### src/rtl/sram_march_bist.sv
// March C- self-test engine for one single-port masked SRAM macro. It owns the
// macro port while busy and otherwise passes the functional requester straight through.
`timescale 1ns/1ps
module sram_march_bist #(
    parameter int ADDR_W = 9,
    parameter int DEPTH  = 512,
    parameter int DATA_W = 8
) (
    input  logic              clock_i,
    input  logic              reset_i,
    input  logic              start_i,
    output logic              busy_o,
    output logic              done_o,
    output logic              fail_o,
    output logic [ADDR_W-1:0] fail_addr_o,
    output logic [DATA_W-1:0] fail_exp_o,
    output logic [DATA_W-1:0] fail_act_o,
    output logic [15:0]       err_count_o,
    input  logic [ADDR_W-1:0] func_addr_i,
    input  logic              func_en_i,
    input  logic              func_wmode_i,
    input  logic [DATA_W-1:0] func_wmask_i,
    input  logic [DATA_W-1:0] func_wdata_i,
    output logic [DATA_W-1:0] func_rdata_o,
    output logic [ADDR_W-1:0] mem_addr_o,
    output logic              mem_en_o,
    output logic              mem_wmode_o,
    output logic [DATA_W-1:0] mem_wmask_o,
    output logic [DATA_W-1:0] mem_wdata_o,
    input  logic [DATA_W-1:0] mem_rdata_i
);
    typedef enum logic [1:0] {S_IDLE, S_RUN, S_DRAIN, S_DONE} state_t;

    localparam logic [ADDR_W-1:0] ADDR_LAST = ADDR_W'(DEPTH - 1);
    localparam logic [DATA_W-1:0] ONES      = {DATA_W{1'b1}};

    state_t            state_q, state_d;
    logic [2:0]        elem_q, elem_d;
    logic [ADDR_W-1:0] addr_q, addr_d;
    logic              phase_q, phase_d;   // 0: read slot, 1: write slot of a two-op element
    logic              cmp_valid_q, cmp_valid_d;
    logic [ADDR_W-1:0] cmp_addr_q, cmp_addr_d;
    logic [DATA_W-1:0] cmp_exp_q, cmp_exp_d;
    logic              fail_q;
    logic [ADDR_W-1:0] fail_addr_q;
    logic [DATA_W-1:0] fail_exp_q, fail_act_q;
    logic [15:0]       err_count_q;
    logic              clear_results;
    logic              two_op, reading, step, is_down, last_addr;
    logic [DATA_W-1:0] rd_exp, wr_data;

    always_comb begin
        state_d       = state_q;
        elem_d        = elem_q;
        addr_d        = addr_q;
        phase_d       = phase_q;
        cmp_valid_d   = 1'b0;
        cmp_addr_d    = cmp_addr_q;
        cmp_exp_d     = cmp_exp_q;
        clear_results = 1'b0;
        mem_addr_o    = func_addr_i;
        mem_en_o      = func_en_i;
        mem_wmode_o   = func_wmode_i;
        mem_wmask_o   = func_wmask_i;
        mem_wdata_o   = func_wdata_i;

        two_op    = (elem_q >= 3'd1) && (elem_q <= 3'd4);
        reading   = (elem_q == 3'd5) || (two_op && !phase_q);
        step      = !two_op || phase_q;
        is_down   = (elem_q == 3'd3) || (elem_q == 3'd4);
        last_addr = is_down ? (addr_q == '0) : (addr_q == ADDR_LAST);
        rd_exp    = ((elem_q == 3'd2) || (elem_q == 3'd4)) ? ONES : '0;
        wr_data   = ((elem_q == 3'd1) || (elem_q == 3'd3)) ? ONES : '0;

        case (state_q)
            S_IDLE, S_DONE: begin
                if (start_i) begin
                    state_d       = S_RUN;
                    elem_d        = 3'd0;
                    addr_d        = '0;
                    phase_d       = 1'b0;
                    clear_results = 1'b1;
                end
            end
            S_RUN: begin
                mem_addr_o  = addr_q;
                mem_en_o    = 1'b1;
                mem_wmode_o = !reading;
                mem_wmask_o = ONES;
                mem_wdata_o = wr_data;
                if (reading) begin
                    cmp_valid_d = 1'b1;
                    cmp_addr_d  = addr_q;
                    cmp_exp_d   = rd_exp;
                end
                if (two_op) begin
                    phase_d = !phase_q;
                end
                if (step) begin
                    if (!last_addr) begin
                        addr_d = is_down ? addr_q - 1'b1 : addr_q + 1'b1;
                    end else if (elem_q == 3'd5) begin
                        state_d = S_DRAIN;
                    end else begin
                        elem_d = elem_q + 3'd1;
                        // E3 and E4 walk downwards, so they start from the top word
                        addr_d = ((elem_q == 3'd2) || (elem_q == 3'd3)) ? ADDR_LAST : '0;
                    end
                end
            end
            S_DRAIN: begin
                mem_addr_o  = addr_q;
                mem_en_o    = 1'b0;
                mem_wmode_o = 1'b0;
                mem_wmask_o = '0;
                mem_wdata_o = '0;
                state_d     = S_DONE;
            end
            default: state_d = S_IDLE;
        endcase
    end

    always_ff @(posedge clock_i) begin
        if (reset_i) begin
            state_q     <= S_IDLE;
            elem_q      <= 3'd0;
            addr_q      <= '0;
            phase_q     <= 1'b0;
            cmp_valid_q <= 1'b0;
            cmp_addr_q  <= '0;
            cmp_exp_q   <= '0;
            fail_q      <= 1'b0;
            fail_addr_q <= '0;
            fail_exp_q  <= '0;
            fail_act_q  <= '0;
            err_count_q <= '0;
        end else begin
            state_q     <= state_d;
            elem_q      <= elem_d;
            addr_q      <= addr_d;
            phase_q     <= phase_d;
            cmp_valid_q <= cmp_valid_d;
            cmp_addr_q  <= cmp_addr_d;
            cmp_exp_q   <= cmp_exp_d;
            if (clear_results) begin
                fail_q      <= 1'b0;
                fail_addr_q <= '0;
                fail_exp_q  <= '0;
                fail_act_q  <= '0;
                err_count_q <= '0;
            end else if (cmp_valid_q && (mem_rdata_i != cmp_exp_q)) begin
                if (err_count_q != 16'hFFFF) begin
                    err_count_q <= err_count_q + 16'd1;
                end
                if (!fail_q) begin
                    fail_q      <= 1'b1;
                    fail_addr_q <= cmp_addr_q;
                    fail_exp_q  <= cmp_exp_q;
                    fail_act_q  <= mem_rdata_i;
                end
            end
        end
    end

    assign busy_o       = (state_q == S_RUN) || (state_q == S_DRAIN);
    assign done_o       = (state_q == S_DONE);
    assign fail_o       = fail_q;
    assign fail_addr_o  = fail_addr_q;
    assign fail_exp_o   = fail_exp_q;
    assign fail_act_o   = fail_act_q;
    assign err_count_o  = err_count_q;
    assign func_rdata_o = mem_rdata_i;
endmodule

### config.mk
export PLATFORM = ihp-sg13g2
export DESIGN_NAME = sram_march_bist
export DESIGN_NICKNAME = d
export VERILOG_FILES = /design/src/rtl/sram_march_bist.sv
export SDC_FILE = /design/constraint.sdc
export NUM_CORES = 1
export LEC_CHECK = 0
export BUFFER_PORTS_ARGS = -buffer_cell sg13g2_buf_4
export CELL_PAD_IN_SITES_DETAIL_PLACEMENT = 2
export CELL_PAD_IN_SITES_GLOBAL_PLACEMENT = 2
export CORE_ASPECT_RATIO = 0.9
export CORE_MARGIN = 35
export CORE_UTILIZATION = 34
export DETAILED_ROUTE_END_ITERATION = 6
export HOLD_SLACK_MARGIN = 0.02
export MAX_ROUTING_LAYER = Metal4
export PLACE_DENSITY = 0.85
export SLEW_MARGIN = 10
export SYNTH_ARGS = -nofsm -noshare
export SYNTH_HDL_FRONTEND = slang
export SYNTH_SLANG_ARGS = --single-unit
### constraint.sdc
create_clock -name clock_i -period 1.6 [get_ports clock_i]
set_clock_uncertainty 0.05 [all_clocks]
set_input_delay 0.24 -clock clock_i [delete_from_list [all_inputs] [get_ports clock_i]]
set_output_delay 0.24 -clock clock_i [all_outputs]
set_load 0.05 [all_outputs]
==> results.md, run 1 <==
Die:
- The I/O pin count is 117.
- The die area is 46200 um2.
- The flow inserted 0 tap cells.
- The standard cell core area is 20200 um2.
- The die is between 200 and 250 um tall.
- The initialized floorplan defines 35 standard-cell rows.
- The effective utilization at floorplan is 35.3%.
- From left edge to right edge, the die measures about 220 um.

GRT:
- The first global-routing pass estimated 31000 um of wire.
- The number of global-route vias before repair is 4209.
- The total grt overflow is 0.
- The number of antenna violations at the first check in global routing is 0.
- Across every metal layer, demand over resource in global routing totals around 8.3%.
- The pin count of the biggest net entering global routing is 17.

Clock network:
- Buffers inserted to repair hold after CTS numbered 0.
- The number of buffers inserted during clock tree synthesis is 17.
- The clock tree synthesis step divided the H-tree into 4 levels.
- The CTS sink count is 61.
- The TritonCTS clock tree is built.
- The clock-pin slew on the worst setup and hold paths is 30 ps.
- The clock tree buffer depth is 2.
- Clock latency on the worst-skew pair, taken at its later pin, is approximately 300 ps.
- The master cell of the clock root buffer is sg13g2_buf_8.

Layout:
- The number of nets in the final layout is 710.
- Summing all multi-input logic gate instances after layout gives 3340 um2.
- With fillers left out, the area of the finished cells amounts to about 10000 um2.
- Summing all flip-flop and latch instances after layout gives 2990 um2.
- The synthesis-to-finish area growth is 36.4%.
- The number of antenna diodes is 0.
- The number of standard cells in the final layout excluding fillers is between 600 and 700.
- The post-route netlist has a little under a quarter of its cells at a drive strength greater than 1.
- The number of filler cells placed in the layout is roughly 1300.
- The post-layout utilization of the core is 48.2%.

Setup path:
- For this run, the slowest stage of the critical path takes 210 ps.
- Walking the worst path, the cells encountered are buf_1, nand2_1, nor2_2, buf_8, a21o_1, buf_4.
- STA puts the critical path data arrival time at 1240 ps.
- The slowest cell on the critical path is sg13g2_dfrbpq_1.
- The worst setup path is captured at a primary output.
- The number of cells on the worst reg-to-reg path is 8.
- STA puts the critical path data required time at between 1000 and 1500 ps.
- The critical setup path kind is reg2out.
- The total buffers and inverters traversed by the critical path is 3.
- The cell family contributing the most delay on the critical path is buffers and inverters.
- The worst setup path is launched from a flop.
- The critical path crosses 6 cells after its start point.
- The largest fanout of any net on the critical path is 8.

STA:
- The worst slew slack as a fraction of its limit is between 80% and 90%.
- The worst hold-check slack is approximately 59 ps.
- Setup violations remaining at the end of the flow were counted as 0.
- For this run, the top clock speed supported by timing is 0.653 GHz.
- The post-route setup TNS is 0 ps.
- The worst path needs roughly 1500 ps of the cycle, external delays included.
- Dividing the final minimum period by the clock period gives about 96%.
- The max-fanout violation count was 1.
- The count of final max-slew check failures is 0.
- The count of endpoints failing hold in the final timing report is 0.
- For the pin with the worst max-slew slack, the measured transition is 308 ps.

Placed design:
- Buffers placed on the I/O ports in this run total about 120.
- The placement-stage cell area is between 8000 and 9000 um2.
- Summed over all nets, the half-perimeter wirelength after detailed placement is 17100 um.
- In this run, placement finished with an instance count of approximately 650.
- The congestion estimate from routability-driven global placement came to 0.718.

Drt:
- The Metal2 layer wirelength in the final routing is 11300 um.
- For this run, the detailed router's first-pass iteration total came to 4.
- After detailed routing, no signal wire sits above Metal4.
- After detailed routing, the average wire length per cell comes to 30.9 um.
- The wire length on Metal3 is ~9300 um.
- The routed design uses 141 um of Metal4 wire.
- Summing over every cut layer, the via total after detailed routing is 3775.
- The count of nets left with antenna violations once routing finished came out at 0.
- The routed wire length is approximately 21000 um.
- Dividing the detail-routed via count by the number of cells gives around 5.6.
- The detailed router finished its first iteration with 199 violations.
- In the routed design, unresolved DRC markers number 0.

Yosys:
- The synthesized design contains 61 register bits.
- The number of instances in the synthesized netlist is 477.
- The number of warning messages in the yosys log is 1.
- After synthesis, the netlist uses 38 different library cells.
- For this run, the register share of the synthesized area comes to a little over two fifths.
- The mean cell area of the mapped netlist is 15.0 um2.
- The post-synthesis instance area is 7140 um2.

Power and ir drop:
- The leakage component of the power is between 0.6 and 0.7 uW.
- The peak supply drop is 0.00718 V.
- The power per standard cell area is between 400 and 500 nW/um2.

Worst hold path:
- Counting instances, the worst hold path has a depth of 2.
- The worst hold path class is in2reg.

Outcome:
- The flow ran to the end, but the final reports show violations.
- The final reports fail on fanout limit.

Job:
- The number of maximum-capacitance violations is 0.
sequential cells by signal, indices dropped and copies added (netlist names), 2 cells and up:
signal and cells:
fail_addr_o 9, addr_q 9, elem_q 3, cmp_addr_q 9, fail_act_o 8, state_q 2
err_count_o 16
worst paths after layout:
check	endpoint	start	slack, ps
worst max-delay path	mem_wdata_o[3]	elem_q[0]	70
worst min register to register	fail_addr_o[2]	cmp_addr_q[2]	240
worst min-delay path	addr_q[1]	reset_i	60
worst max register to register	addr_q[3]	elem_q[0]	110
cell usage in the layout, fill, tap and decap left out, types with 9 or more instances in the layout:
master / netlist / routed
sg13g2_buf_4: 10 / 116
sg13g2_xnor2_1: 13 / 13
sg13g2_dfrbpq_1: 61 / 60
sg13g2_nor4_1: 9 / 9
sg13g2_nor3_1: 18 / 18
sg13g2_nand2_1: 74 / 74
sg13g2_nor2_1: 33 / 32
sg13g2_tiehi: 1 / 61
sg13g2_inv_1: 16 / 19
sg13g2_nand2b_1: 17 / 17
sg13g2_buf_16: 4 / 16
sg13g2_a21o_1: 12 / 12
sg13g2_a21oi_1: 48 / 47
sg13g2_o21ai_1: 33 / 33
sg13g2_nand3_1: 14 / 14
sg13g2_buf_1: 25 / 46
cell usage after synthesis (all sizes together):
cell | count | area (um2)
a21o | 12 | 152
a21oi | 49 | 450
a221oi | 3 | 43.5
a22oi | 3 | 32.5
and2 | 8 | 72.6
and3 | 5 | 63.5
and4 | 7 | 102
buf | 55 | 726
dfrbpq | 61 | 2990
inv | 16 | 87.1
mux2 | 8 | 147
nand2 | 77 | 570
nand2b | 18 | 169
nand3 | 14 | 127
nand3b | 8 | 102
nand4 | 5 | 54.4
nor2 | 38 | 294
nor2b | 3 | 30.8
nor3 | 20 | 196
nor4 | 9 | 98.0
o21ai | 33 | 299
or2 | 4 | 36.3
or3 | 3 | 38.1
or4 | 4 | 61.7
tiehi | 1 | 7.26
xnor2 | 13 | 189
kinds of logic after synthesis:
| kind of cell | after synthesis | share of synthesized area [%] |
|---|---|---|
| compound gates | 100 | 13.7 |
| flops | 61 | 41.9 |
| buf+inv | 71 | 11.4 |
| other cells | 1 | 0.102 |
| mux | 8 | 2.06 |
| simple gates | 223 | 28.2 |
| xor+xnor | 13 | 2.64 |
layout make-up:
type	count	share of cell area, %
clock buffer	17	7.70
clock inverter	3	0.168
inverter	16	0.895
multi-input combinational	344	34.3
sequential	61	30.7
tie	61	4.55
timing repair buffer	171	21.7
timing repair:
item / in CTS / in global routing
endpoints found under the setup margin: 17 / 9
setup buffers: 3 / 1
pin swaps: 1 / 2
cloned: 0 / 0
resized for setup: 5 / 2
routing by layer:
metal   global-route usage (%)  vias to the layer above
Metal4                       0                        0
Metal5                       -                        -
Metal3                    9.72                       25
Metal2                    14.8                     1772
Metal1                       -                     1978
worst reg2reg max path: cells and delay by family (launching register included):
family                 cells  stage delay, ps
buffers and inverters      2             310
and+or+nand+nor            5             650
AOI/OAI and AO/OA          1             170
DFF                        1             210
stage by stage:
stage	worst slack, ps	total power (uW)
after global routing	-17.7	4680
final	67.7	4550
after detailed placement	119	2480
after global placement	178	2470
after floorplan	272	2320
after CTS	16.5	4580
report_power, final:
group | switching (uW) | internal (uW)
Clock | 583 | 1500
Combinational | 240 | 152
Sequential | 5.20 | 2070
Total | 829 | 3720
Note: power is estimated with default switching activity, not from simulation.
==> inputs of run 2 (changes only) <==
==> constraint.sdc (replaced) <==
create_clock -name clock_i -period 1.6 [get_ports clock_i]
set_clock_uncertainty 0.05 [all_clocks]
set_input_delay 0.08 -clock clock_i [delete_from_list [all_inputs] [get_ports clock_i]]
set_output_delay 0.08 -clock clock_i [all_outputs]
set_load 0.05 [all_outputs]
==> results.md, run 2 (synthesized netlist as in run 1, its figures left out) <==
Setup path:
- Along the worst path, the maximum fanout reaches 8.
- The endpoint arrival time on the critical path is between 1500 and 2000 ps.
- The critical path startpoint category is a flop.
- STA classifies the critical path endpoint as a flop.
- The critical path is of the reg2reg type.
- The critical path required time is 1710 ps.

Die:
- The floorplan step set the die width to 223 um.
- In this run the count of I/O pins placed on the die edge is 117.
- After floorplanning, the core was divided into 35 placement rows.
- The floorplan step defined a die boundary enclosing about 46000 um2.
- In this run the vertical extent of the chip is 207 um.
- The standard cell core area is 20200 um2.
- The effective utilization at floorplan is 35.3%.
- The number of tap cells inserted is 0.

Clock network:
- TritonCTS built the clock tree.
- Clock-pin slew was measured on the worst setup and hold paths at 30 ps.
- The CTS sink count is 61.
- The root buffer cell chosen for the clock tree is sg13g2_buf_8.
- The number of buffers inserted during clock tree synthesis is 17.
- The H-tree was split into 4 levels.
- The clock passes through at most 2 buffers.
- The clock network latency to the later pin of the worst-skew pair is 300 ps.

Layout:
- Once layout is complete, the cells apart from fillers number roughly 680.
- The number of filler cells placed in the layout is 1303.
- The library cell used most frequently in the layout, excluding fill and tap cells, is sg13g2_buf_4.
- The number of antenna diodes in the final layout is 0.
- The number of nets in the final layout is 712.
- The synthesis-to-finish area growth is 37.8%.
- The fraction of final layout cells with drive strength greater than 1 is between 20% and 30%.
- The finished cells cover 9830 um2.
- The register with the most flip-flops in the layout has 16 of them.
- In the layout the commonest cells are 116 x sg13g2_buf_4, 74 x sg13g2_nand2_1, 61 x sg13g2_dfrbpq_1, 61 x sg13g2_tiehi, 48 x sg13g2_a21oi_1.

STA:
- Setup violations remaining at the end of the flow were counted as 0.
- The final critical delay including setup and external delays is roughly 1500 ps.
- At the pin with the least slew margin, the transition time is between 300 and 400 ps.
- For this run, the top clock speed supported by timing is 0.665 GHz.
- The count of endpoints failing hold in the final timing report came to 0.
- The post-route setup TNS is 0 ps.
- The post-route clock period utilization is 93.9%.
- The max-fanout violation count is 1.
- Setup repair after global routing left no endpoint under its margin.
- The worst pin sits at a relative slew slack of 87.2%.
- The count of final max-slew check failures is 0.

Placed design:
- Counting tap cells, the placed design contains a total of 645 instances.
- Once detailed placement completed, the half-perimeter wirelength came to 16600 um.
- The final estimated routing congestion in global placement is 0.716.
- Summing all placed instances gives a cell area of 8890 um2.
- The count of buffers added on input and output ports is around 120.

Outcome:
- The final reports fail on fanout limit.
- The run finished, with violations left.

GRT:
- Global routing finished with a remaining overflow of 0.
- The number of antenna violations at the first check in global routing came to 0.
- The number of global-route vias before repair was ~4300.
- Entering global routing, the biggest net connects 17 pins.
- For this run, the total global-route usage over all layers was measured as 8.43%.
- The wire length of the first global-routing pass is 31800 um.

Drt:
- After detailed routing, the number of vias per cell comes to about 5.7.
- The remaining antenna violation count after routing is 0.
- Wires add up to 21100 um.
- The vias after detailed routing is 3866.
- The first-iteration detailed-routing DRC count is 138.
- The average wire per cell in the routed design is approximately 31 um.
- The length of the first detailed-routing pass in iterations is 4.
- After detailed routing, the number of remaining DRC violations is 0.

Worst hold path:
- The worst hold path class is reg2reg.

Power and ir drop:
- The peak supply drop is 0.00891 V.
- The leakage component of the power is about 0.70 uW.
- For this design the ratio of total power to cell area is 464 nW/um2.

Job:
- Across the run, the number of max-cap violations was 0.
## run 2: worst max-delay path: stages (launching register included)
cell             delay [ps]
sg13g2_dfrbpq_1         270
sg13g2_buf_1            120
sg13g2_a22oi_1          150
sg13g2_nand3b_1         270
sg13g2_a21oi_1          230
sg13g2_mux2_1           210
sg13g2_a21oi_1           80
## run 2: stage by stage
stage	hold slack (ps)	setup WS, ps	total power (uW)	utilization [%]
detailed placement	196	123	2480	44.0
floorplan	131	272	2320	-
finish	240	97.2	4560	48.7
CTS	237	8.51	4580	48.6
global placement	193	160	2470	44.0
global route	255	7.93	4680	48.7
## run 2: repair_timing
action                                  CTS  global route
endpoints found under the setup margin    0            13
hold buffers                             10             0
resized for setup                         0             3
endpoints found under the hold margin    13             0
setup buffers                             0             0
## run 2: routing by layer
metal	vias up	wire, um	part of all wire (%)	GRT usage [%]
Metal5	-	0	0	-
Metal4	0	75	0.36	0
Metal3	30	9370	44	9.72
Metal2	1843	11700	55	15.2
Metal1	1993	-	-	-
## run 2: power breakdown
| group | total (uW) | switching, uW | internal (uW) |
|---|---|---|---|
| combinational | 405 | 244 | 161 |
| sequential | 2080 | 5.24 | 2070 |
| clock | 2080 | 580 | 1500 |
## run 2: path summary, 6_finish.rpt
check / end / slack, ps / cells after the start / from
max: elem_q[1] / 100 / 6 / elem_q[1]
min reg2reg: fail_addr_o[1] / 240 / 2 / cmp_addr_q[1]
max reg2reg: elem_q[1] / 100 / 6 / elem_q[1]
min: fail_addr_o[1] / 240 / 2 / cmp_addr_q[1]
## run 2: cell type report
class,count,area (um2),share of cell area [%]
clock buffers,17,749,7.62
clock inverters,3,16.3,0.166
inverters,16,87.1,0.886
multi-input cells,344,3330,33.9
flip-flops and latches,61,2990,30.4
tie cells,61,443,4.50
repair buffers,173,2220,22.5
